===== src/rtl/fifo_ctrl.sv =====
// Push/pop control for an 8x10 dual-address RAM: strobes, pointers, occupancy flags, sticky errors.
// Latency: RAM strobes are combinational; read data and valid_out appear one cycle after re_a.
// Backpressure: writes are refused while full (unless a pop frees the slot); reads are refused while empty.
module fifo_ctrl #(
    parameter int DATA_WIDTH = 10,
    parameter int ADDR_WIDTH = 3,
    parameter int DEPTH      = 8
) (
    input  logic                  clk,
    input  logic                  reset,
    input  logic                  init,
    input  logic [3:0]            thr_high,
    input  logic [3:0]            thr_low,
    input  logic                  push,
    input  logic [DATA_WIDTH-1:0] data_in,
    input  logic                  pop,
    input  logic [DATA_WIDTH-1:0] q_a,
    output logic [DATA_WIDTH-1:0] data_a,
    output logic [ADDR_WIDTH-1:0] addr_wa,
    output logic [ADDR_WIDTH-1:0] addr_ra,
    output logic                  we_a,
    output logic                  re_a,
    output logic [DATA_WIDTH-1:0] data_out,
    output logic                  valid_out,
    output logic                  full,
    output logic                  empty,
    output logic                  almost_full,
    output logic                  almost_empty,
    output logic [ADDR_WIDTH:0]   fifo_count,
    output logic                  error,
    output logic [3:0]            state
);

    localparam int CW = ADDR_WIDTH + 1;
    localparam int FW = CW + 4;
    localparam logic [CW-1:0] DEPTH_C = CW'(DEPTH);

    typedef enum logic [3:0] {
        ST_RESET  = 4'b0001,
        ST_INIT   = 4'b0010,
        ST_IDLE   = 4'b0100,
        ST_ACTIVE = 4'b1000,
        ST_ERROR  = 4'b1111
    } state_t;

    state_t                state_q;
    logic [ADDR_WIDTH-1:0] wr_ptr_q, wr_ptr_d;
    logic [ADDR_WIDTH-1:0] rd_ptr_q, rd_ptr_d;
    logic [CW-1:0]         count_q, count_d;
    logic [3:0]            thr_high_q, thr_low_q;
    logic                  valid_q;
    logic [DATA_WIDTH-1:0] hold_q;
    logic                  error_q;

    logic gate;
    logic full_w, empty_w;
    logic ovf_evt, unf_evt;

    assign gate    = (state_q == ST_IDLE) || (state_q == ST_ACTIVE) || (state_q == ST_ERROR);
    assign full_w  = (count_q == DEPTH_C);
    assign empty_w = (count_q == '0);

    // A pop on a full FIFO frees the slot being written, so both proceed.
    assign re_a    = pop & gate & ~empty_w;
    assign we_a    = push & gate & (~full_w | re_a);
    assign ovf_evt = gate & push & full_w & ~pop;
    assign unf_evt = gate & pop & empty_w;

    assign data_a  = data_in;
    assign addr_wa = wr_ptr_q;
    assign addr_ra = rd_ptr_q;

    always_comb begin
        wr_ptr_d = wr_ptr_q;
        rd_ptr_d = rd_ptr_q;
        count_d  = count_q;
        if (we_a) begin
            wr_ptr_d = wr_ptr_q + ADDR_WIDTH'(1);
        end
        if (re_a) begin
            rd_ptr_d = rd_ptr_q + ADDR_WIDTH'(1);
        end
        case ({we_a, re_a})
            2'b10:   count_d = count_q + CW'(1);
            2'b01:   count_d = count_q - CW'(1);
            default: count_d = count_q;
        endcase
    end

    always_ff @(posedge clk or posedge reset) begin
        if (reset) begin
            state_q    <= ST_RESET;
            wr_ptr_q   <= '0;
            rd_ptr_q   <= '0;
            count_q    <= '0;
            thr_high_q <= 4'd6;
            thr_low_q  <= 4'd2;
            valid_q    <= 1'b0;
            hold_q     <= '0;
            error_q    <= 1'b0;
        end else begin
            wr_ptr_q <= wr_ptr_d;
            rd_ptr_q <= rd_ptr_d;
            count_q  <= count_d;
            valid_q  <= re_a;
            if (valid_q) begin
                hold_q <= q_a;
            end
            if (ovf_evt || unf_evt) begin
                error_q <= 1'b1;
            end
            case (state_q)
                ST_RESET: state_q <= ST_INIT;
                ST_INIT: begin
                    thr_high_q <= thr_high;
                    thr_low_q  <= thr_low;
                    if (!init) begin
                        state_q <= ST_IDLE;
                    end
                end
                ST_IDLE, ST_ACTIVE: begin
                    if (ovf_evt || unf_evt) begin
                        state_q <= ST_ERROR;
                    end else if (init) begin
                        state_q <= ST_INIT;
                    end else if (count_d == '0) begin
                        state_q <= ST_IDLE;
                    end else begin
                        state_q <= ST_ACTIVE;
                    end
                end
                ST_ERROR: state_q <= ST_ERROR;
                default:  state_q <= ST_RESET;
            endcase
        end
    end

    // Read data is passed straight through in its valid cycle, then held.
    assign data_out     = valid_q ? q_a : hold_q;
    assign valid_out    = valid_q;
    assign full         = full_w;
    assign empty        = empty_w;
    assign almost_full  = FW'(count_q) >= FW'(thr_high_q);
    assign almost_empty = FW'(count_q) <= FW'(thr_low_q);
    assign fifo_count   = count_q;
    assign error        = error_q;
    assign state        = state_q;

endmodule

===== config.mk =====
export PLATFORM = ihp-sg13g2
export DESIGN_NAME = fifo_ctrl
export DESIGN_NICKNAME = d
export VERILOG_FILES = /design/src/rtl/fifo_ctrl.sv
export SDC_FILE = /design/constraint.sdc
export NUM_CORES = 1
export LEC_CHECK = 0
export BUFFER_PORTS_ARGS = -buffer_cell sg13g2_buf_4
export CAP_MARGIN = 20
export CORE_UTILIZATION = 50
export CTS_BUF_LIST = sg13g2_buf_4 sg13g2_buf_8
export CTS_CLUSTER_SIZE = 4
export DETAILED_ROUTE_END_ITERATION = 8
export PLACE_DENSITY = 0.91
export SETUP_SLACK_MARGIN = 0.5
export SYNTH_ARGS = -nofsm -noshare
export SYNTH_HDL_FRONTEND = slang
export SYNTH_SLANG_ARGS = --single-unit

===== constraint.sdc =====
create_clock -name clk -period 3.1 [get_ports clk]
set_input_delay 0.31 -clock clk [delete_from_list [all_inputs] [get_ports clk]]
set_output_delay 0.31 -clock clk [all_outputs]
set_load 0.02 [all_outputs]

# [Yosys cells after proc, flatten, opt, wreduce, memory -nomap -nowiden]
# Cells that the tools add are included.
[classes] eq_ne=9 reduce_logical=6 div=0 muxes=7 shift=0 bitwise_logic=11 magnitude_cmp=2 mul=0 addsub=4
[ops] op="2-to-1 mux 4 bit" count=4
[ops] op="one-hot mux 4 bit (4 select lines)" count=1
[ops] op="equality test 4 bit, second input constant" count=3
[ops] op="2-to-1 mux 10 bit" count=1
[ops] op="zero test 4 bit" count=2
[ops] op="one-hot mux 4 bit (2 select lines)" count=1
[ops] op="bitwise AND 1 bit" count=7
[ops] op="adder 3 x 1 -> 3 bit, second input constant" count=2
[ops] op="adder 4 x 1 -> 4 bit, second input constant" count=1
[ops] op="equality test 4 x 1 -> 1 bit, second input constant" count=1
[ops] op="equality test 4 x 2 -> 1 bit, second input constant" count=1
[ops] op="equality test 4 x 3 -> 1 bit, second input constant" count=1
[ops] op="greater-or-equal comparator 4 bit" count=1
[ops] op="less-or-equal comparator 4 bit" count=1
[ops] op="subtractor 4 x 1 -> 4 bit, second input constant" count=1
[ops] op="logical OR 1 bit" count=3
[ops] op="inverter 1 bit" count=3
[ops] op="equality test 2 x 1 -> 1 bit, second input constant" count=1
[ops] op="equality test 2 bit, second input constant" count=1
[ops] op="inequality test 2 bit, second input constant" count=1
[ops] op="OR reduction 2 bit" count=1
[ops] op="OR 1 bit" count=1
[word_totals] input_bits=33 register_bits=34 latchBits=0 ramBits=0 word_cells=48 romBits=0 mem_count=0

# [Logic depth before layout (Yosys ltp)]
# Gate-level depths: netlist of run 1.
[depth] word_depth=14 mapped_depth=8 mapped_depth_nobuf=6

# [Worst setup path after synthesis of run 1]
# Ideal clock, no wire load.
[synth_timing] kind="register to register" from="reg count_q[2] (netlist: fifo_count[2])" to="reg count_q[0] (netlist: fifo_count[0])" slack_ns=1.842 arrival_time_ns=1.135 synth_period_minus_slack_ns=1.258 path_stages_with_launch=7 cell_sequence="dfrbpq_1 -> buf_2 -> or3_1 -> nor2_1 -> nor3_2 -> xnor2_1 -> xnor2_1"
[synth_between] elab_chain_len=7 word_cells_on_any_way=10 cone_classes="eq/ne (3); mux (1); bitwise (5); reduce/logical (1)"
[synth_rtl] element="from (decl)" line="49" source="logic [CW-1:0] count_q, count_d;"
[synth_rtl] element="from (signal assigned)" line="104" source="count_q <= count_d;"
[synth_rtl] element="zero test 4 bit (*)" line="61" source="assign empty_w = (count_q == '0);"
[synth_rtl] element="named net empty" line="26" source="output logic empty,"
[synth_rtl] element="inverter 1 bit (*)" line="64" source="assign re_a = pop & gate & ~empty_w;"
[synth_rtl] element="bitwise AND 1 bit (*)" line="64"
[synth_rtl] element="named net re_a" line="22" source="output logic re_a,"
[synth_rtl] element="OR 1 bit" line="65" source="assign we_a = push & gate & (~full_w | re_a);"
[synth_rtl] element="bitwise AND 1 bit" line="65"
[synth_rtl] element="equality test 2 x 1 -> 1 bit / equality test 2 bit (equally long branches)" line="83" source="case ({we_a, re_a})"
[synth_rtl] element="one-hot mux 4 bit (2 select lines) (*)" line="83"
[synth_rtl] element="named net count_d[0]" line="49"
# Mark *: on every way through the listed nets, which the timed path passes. The rest lies on a longest branch.
# A chain may end at the register's enable or synchronous reset.

# [Worst setup path in the final report of run 1]
[layout_timing] from="reg count_q[1] (netlist: fifo_count[1])" to="out re_a"
[layout_between] elab_chain_len=3
[layout_rtl] element="zero test 4 bit" line="61"
[layout_rtl] element="inverter 1 bit" line="64"
[layout_rtl] element="bitwise AND 1 bit" line="64"
[layout_rtl] element="to (decl)" line="22"
# No other way between the ends.

==> metrics.yaml, run 1 <==
clocking:
  cts_max_level: 3
  clk_pin_slew_ns: 0.04
  root_buffer: "buf_4"
  cts_setup_buffers: 0
  cts_tree: "done"
  cts_resized: 0
  ctsLongestPathBuffers: 2
  clock_latency_ns: 0.23
  cts_num_sinks: 34
  cts_hold_buf: 0
  numCtsBuffers: 9
timing:
  setup-tns-final_ns: 0
  fin_crit_sh_pct: 48.58
  rsz0062_at_grt: "false"
  finalCriticalPeriod_ns: 1.506
  worst_slew_pin_slew_ns: 0.3019
  drv_fanout: 0
  fmax_ghz: 0.6640
  final-hold-violation-count: 0
  slew_viol_final: 0
  whs_ns: 0.2382
  slew-limit-headroom_pct: 87.96
  skew_ns: 0.008266
  setup_viol: 0
detailed_routing:
  dr.pass1.iters: 4
  avgViaCountPerCell: 5.614
  dr.first_iter.drc_count: 79
  routedWlPerCell_um: 25.92
  drc: 0
  vias: 1353
  wl_um: 6247
  ant_nets: 0
layout:
  area_growth_pct: 25.74
  fin_util_pct: 67.28
  drive_above_1_share_pct: 27.80
  regArea_um2: 1666
  n_antenna_cell: 0
  fin_cells: 241
  fill_cells: 313
  design_area_um2: 4077
  multi_input_area_um2: 1299
  nNetsFinal: 270
min_path:
  hold_path_end: "thr_low_q[1]"
  hold_path_startpoint: "thr_low[1]"
  holdPathStages: 2
  holdCritPathClass: "in2reg"
global_routing:
  grt_max_degree: 9
  grt_pass1_vias: 1488
  antenna_found_initial: 0
  grtUsageTotal_pct: 6.922
  grt_first_pass_wirelength_um: 9993
  gr-total-overflow: 0
critical_path:
  r2r_cells: 6
  crit_arrival_ns: 1.20
  required_ns: 2.79
  timing.rr.end: "fifo_count[1]"
  crit_slowest_cell: "dfrbpq_1"
  worst-r2r-setup-slack_ns: 1.86
  r2r_start: "state[0]"
  startpoint_type: "register"
  crit_type: "reg2out"
  endpoint_kind: "output port"
  slowest_delay_ns: 0.29
  crit_chain: "or3_1, nor2_1, nor3_2, buf_4"
  critPathMaxFanout: 8
power:
  p_per_area_nw_per_um2: 356.5
  irDropWorstVdd_mv: 3.112
  p_leak_nw: 151.6
floorplanning:
  core_area_um2: 6060
  ios: 75
  tap_cells: 0
  initial_core_util_pct: 53.50
  num_rows: 20
  die_w_um: 115.5
  die_h_um: 115.5
  dieArea_um2: 13350
synth:
  syn_area_um2: 3242
  yosysWarnings: 1
  ys_types: 31
  ys_ff_latch: 34
  yosysSeqAreaShare_pct: 51.37
  synth_cells: 179
  synth_nets: 212
  avgSynthCellArea_um2: 18.11
place:
  dp_cells: 226
  gp_congestion: 0.4859
  dpl_cell_area_um2: 3914
  dpl.hpwl_um: 4875
  io_buffer_count: 54
run:
  maxCapViolCount: 0
status:
  outcome: "finished clean"
## metrics by stage
stage | power, mW | worst slack [ns]
after floorplan | 1.026 | 1.842
after global placement | 1.229 | 1.905
after detailed placement | 1.239 | 1.833
after CTS | 1.463 | 1.580
after global routing | 1.521 | 1.471
final | 1.453 | 1.594
## layout by cell type (no fill, tap or decap), types with 2 or more instances in the layout
master / netlist / final
o21ai_1: 14 / 14
inv_1: 11 / 17
buf_1: 13 / 13
nor2_1: 7 / 7
nand3b_1: 2 / 2
xor2_1: 2 / 2
nand2b_1: 7 / 7
nand3_1: 2 / 2
mux2_1: 17 / 17
xnor2_1: 11 / 11
and3_1: 3 / 3
a221oi_1: 3 / 3
buf_4: 1 / 63
dfrbpq_1: 34 / 34
nor2b_1: 7 / 7
a21o_1: 2 / 2
a22oi_1: 4 / 4
a21oi_1: 5 / 5
nand2_1: 11 / 11
nor3_1: 6 / 6
nor4_1: 2 / 2
nand4_1: 2 / 2
## worst max-delay path by stage
stage | to | slack [ns] | from
finish | re_a | 1.59 | fifo_count[1]
global route | re_a | 1.47 | fifo_count[1]
CTS | re_a | 1.58 | fifo_count[1]
detailed placement | re_a | 1.83 | fifo_count[1]
global placement | re_a | 1.91 | fifo_count[1]
floorplan | fifo_count[0] | 1.84 | fifo_count[2]
## cells in the mapped netlist (all sizes together)
cell type / number / area (um2)
buf: 20 / 206.8
and2: 1 / 9.072
nand2b: 7 / 63.50
nor2: 7 / 50.80
xnor2: 11 / 159.7
a221oi: 3 / 43.55
nand4: 2 / 21.77
and3: 3 / 38.10
nand3b: 2 / 25.40
nand2: 11 / 79.83
a21oi: 5 / 45.36
nand3: 2 / 18.14
inv: 12 / 70.76
or4: 1 / 14.52
dfrbpq: 34 / 1666
a21o: 2 / 25.40
xor2: 2 / 29.03
nor4: 2 / 21.77
o21ai: 14 / 127.0
mux2: 17 / 308.4
nor2b: 8 / 76.20
or3: 2 / 27.22
nor3: 7 / 70.76
a22oi: 4 / 43.39
## flip-flops by register name, summed over array words and instances, names as in the netlist
name        count
fifo_count      4
state           4
valid_out       1
thr_high_q      4
addr_ra         3
hold_q         10
error           1
thr_low_q       4
addr_wa         3
## power breakdown
part	switching (mW)	total (mW)	internal, mW
combinational	0.217	0.448	0.231
clock	0.108	0.220	0.112
sequential	0.0631	0.785	0.722
## routing by layer
layer	part of all wire (%)	wire length (um)	up-vias	GRT usage [%]
Metal2	61	3781	592	20.17
Metal4	2.1	133	0	0.03501
Metal1	-	-	744	-
Metal5	0	0	-	0
Metal3	37	2332	17	8.986
## final cells by class
class / count / area share [%]
timing repair buffer: 67 / 21.54
inverter: 12 / 1.736
multi-input combinational: 113 / 31.86
clock buffer: 9 / 3.204
clock inverter: 6 / 0.8011
sequential: 34 / 40.85
## logic make-up after synthesis
| family | share of synthesized area (%) |
|---|---|
| AO/OA/AOI/OAI | 8.781 |
| multiplexers | 9.514 |
| AND/OR/NAND/NOR | 15.95 |
| flip-flops | 51.37 |
| buffers and inverters | 8.562 |
| XOR/XNOR | 5.820 |
## worst max-delay path: cells and delay by family, from the launching register on
kind	cells	cell delay, ns
buffers and inverters	1	0.18
AND/OR/NAND/NOR	3	0.51
flip-flops	1	0.29
Note: power is estimated with default switching activity, not from simulation.
==> run 2: changes to the inputs <==
Settings changed: CORE_UTILIZATION 50 to 46, PLACE_DENSITY 0.91 to 0.89.
Clock period 3.1 ns to 1.3 ns, I/O delays scaled along.
==> metrics.yaml, run 2 (same netlist as run 1, synthesis figures left out) <==
status:
  outcome: "finished clean"  # unchanged
layout:
  fin_cells: 292  # was 241
  regMostFlops: "hold_q"  # unchanged
  n_antenna_cell: 0  # unchanged
  largest_reg_flops: 10  # unchanged
  layout.cells.most_common: "buf_4"  # unchanged
  drive_above_1_share_pct: 43.15  # was 27.80%
  nNetsFinal: 320  # was 270
  most-common-layout-cells: "buf_4 (55), buf_1 (36), dfrbpq_1 (25), buf_8 (25), mux2_1 (17)"  # was buf_4 (63), dfrbpq_1 (34), inv_1 (17), mux2_1 (17), o21ai_1 (14)
  area_growth_pct: 54.50  # was 25.74%
floorplanning:
  num_rows: 21  # was 20
  core_area_um2: 6630  # was 6060 um2
  ios: 75  # unchanged
  dieArea_um2: 14150  # was 13350 um2
  die_h_um: 119.0  # was 115.5 um
  die_w_um: 119.0  # was 115.5 um
  tap_cells: 0  # unchanged
  initial_core_util_pct: 48.91  # was 53.50%
global_routing:
  gr-total-overflow: 0  # unchanged
  grtUsageTotal_pct: 6.988  # was 6.922%
  grt_first_pass_wirelength_um: 10710  # was 9993 um
  antenna_found_initial: 0  # unchanged
  grt_max_degree: 9  # unchanged
  grt_pass1_vias: 1562  # was 1488
power:
  p_sw_mw: 1.105  # was 0.3885 mW
  pwr-share-seq_pct: 45.9  # was 54.0%
  clockPowerShare_pct: 13.0  # was 15.1%
  p_leak_nw: 156.0  # was 151.6 nW
  combPwrFrac_pct: 41.1  # was 30.9%
  irDropWorstVdd_mv: 5.986  # was 3.112 mV
  swShare_pct: 26.83  # was 26.73%
  p_per_area_nw_per_um2: 822.1  # was 356.5 nW/um2
  p_int_mw: 3.013  # was 1.065 mW
critical_path:
  critPathMaxFanout: 6  # was 8
  r2r_cells: 7  # was 6
  startpoint_type: "register"  # unchanged
  endpoint_kind: "register"  # was output port
  worst-r2r-setup-slack_ns: 0.08  # was 1.86 ns
  timing.rr.end: "fifo_count[1]"  # unchanged
  crit_arrival_ns: 1.32  # was 1.20 ns
  r2r_start: "state[0]"  # unchanged
  crit_type: "reg2reg"  # was reg2out
  required_ns: 1.39  # was 2.79 ns
place:
  io_buffer_count: 54  # unchanged
  dpl.hpwl_um: 4763  # was 4875 um
  gp_congestion: 0.4872  # was 0.4859
  dp_cells: 230  # was 226
timing:
  setup_viol: 0  # unchanged
  finalCriticalPeriod_ns: 1.221
  slew_viol_final: 0  # unchanged
  worst_slew_pin_slew_ns: 0.2384  # was 0.3019 ns
  fin_crit_sh_pct: 93.91
  whs_ns: 0.05990  # was 0.2382 ns
  rsz0062_at_grt: "true"  # was false
  slew-limit-headroom_pct: 90.49  # was 87.96%
  setup-tns-final_ns: 0  # unchanged
  fmax_ghz: 0.8191
  drv_fanout: 0  # unchanged
  skew_ns: 0.009229  # was 0.008266 ns
  final-hold-violation-count: 0  # unchanged
min_path:
  hold_path_startpoint: "thr_low[1]"  # unchanged
  hold_path_end: "thr_low_q[1]"  # unchanged
  holdPathStages: 2  # unchanged
  holdCritPathClass: "in2reg"  # unchanged
clocking:
  clk_pin_slew_ns: 0.05  # was 0.04 ns
  clock_latency_ns: 0.22  # was 0.23 ns
  cts_max_level: 3  # unchanged
  numCtsBuffers: 9  # unchanged
  cts_hold_buf: 0  # unchanged
  ctsLongestPathBuffers: 2  # unchanged
  root_buffer: "buf_4"  # unchanged
  cts_tree: "done"  # unchanged
  cts_num_sinks: 34  # unchanged
detailed_routing:
  dr.first_iter.drc_count: 107  # was 79
  vias: 1690  # was 1353
  ant_nets: 0  # unchanged
  avgViaCountPerCell: 5.788  # was 5.614
  drc: 0  # unchanged
  dr.pass1.iters: 4  # unchanged
  routedWlPerCell_um: 26.93  # was 25.92 um
  wl_um: 7863  # was 6247 um
run:
  maxCapViolCount: 0  # unchanged
==> run 2: through the flow <==
step / worst slack [ns] / utilization [%] / instance area [um2] / total power [mW]
after floorplan: 0.1143 / - / 3335 / 2.542
after global placement: 0.1636 / 60.07 / 3983 / 2.963
after detailed placement: 0.1309 / 60.07 / 3983 / 2.977
after CTS: 0.1217 / 70.01 / 4641 / 3.785
after global routing: 0.03716 / 75.56 / 5010 / 4.298
final: 0.07916 / 75.56 / 5010 / 4.119
==> run 2: layout make-up <==
type | instances | area [um2]
repair buffers | 117 | 1682
fillers | 266 | 1620
multi-input cells | 113 | 1403
clock inverters | 7 | 38.10
flip-flops and latches | 34 | 1682
inverters | 12 | 74.39
clock buffers | 9 | 130.6
==> run 2: worst max-delay path by stage <==
| stage | from | endpoint | cells after the start |
|---|---|---|---|
| finish | state[0] | fifo_count[1] | 7 |
| floorplan | state[1] | fifo_count[0] | 7 |
| CTS | state[1] | we_a | 6 |
| global route | state[0] | fifo_count[1] | 7 |
| global placement | state[0] | fifo_count[1] | 6 |
| detailed placement | state[0] | fifo_count[2] | 6 |
==> run 2: critical path, stage by stage, from the launching register on <==
cell and delay [ns]:
dfrbpq_2 0.21, nor2b_2 0.13, a22oi_1 0.07, buf_4 0.10, or3_2 0.23, buf_8 0.10
mux2_1 0.15, xnor2_1 0.10
==> run 2: routing by layer <==
metal	GRT usage, %	up-vias	wire [um]
Metal1	-	849	-
Metal2	18.20	761	4286
Metal3	10.36	80	3159
Metal4	0.4030	0	418
Metal5	0	-	0
==> run 2: timing repair <==
action	in CTS	in global routing
pin swaps	10	12
setup endpoints to repair	52	48
setup buffers	27	19
resized for setup	47	27
==> run 2: power groups by stage <==
| stage | Sequential, mW | Clock [mW] | Combinational, mW |
|---|---|---|---|
| floorplan | 1.92 | 0 | 0.617 |
| global placement | 1.89 | 0 | 1.07 |
| detailed placement | 1.90 | 0 | 1.08 |
| CTS | 1.88 | 0.523 | 1.38 |
| global route | 1.91 | 0.592 | 1.79 |
| finish | 1.89 | 0.534 | 1.69 |
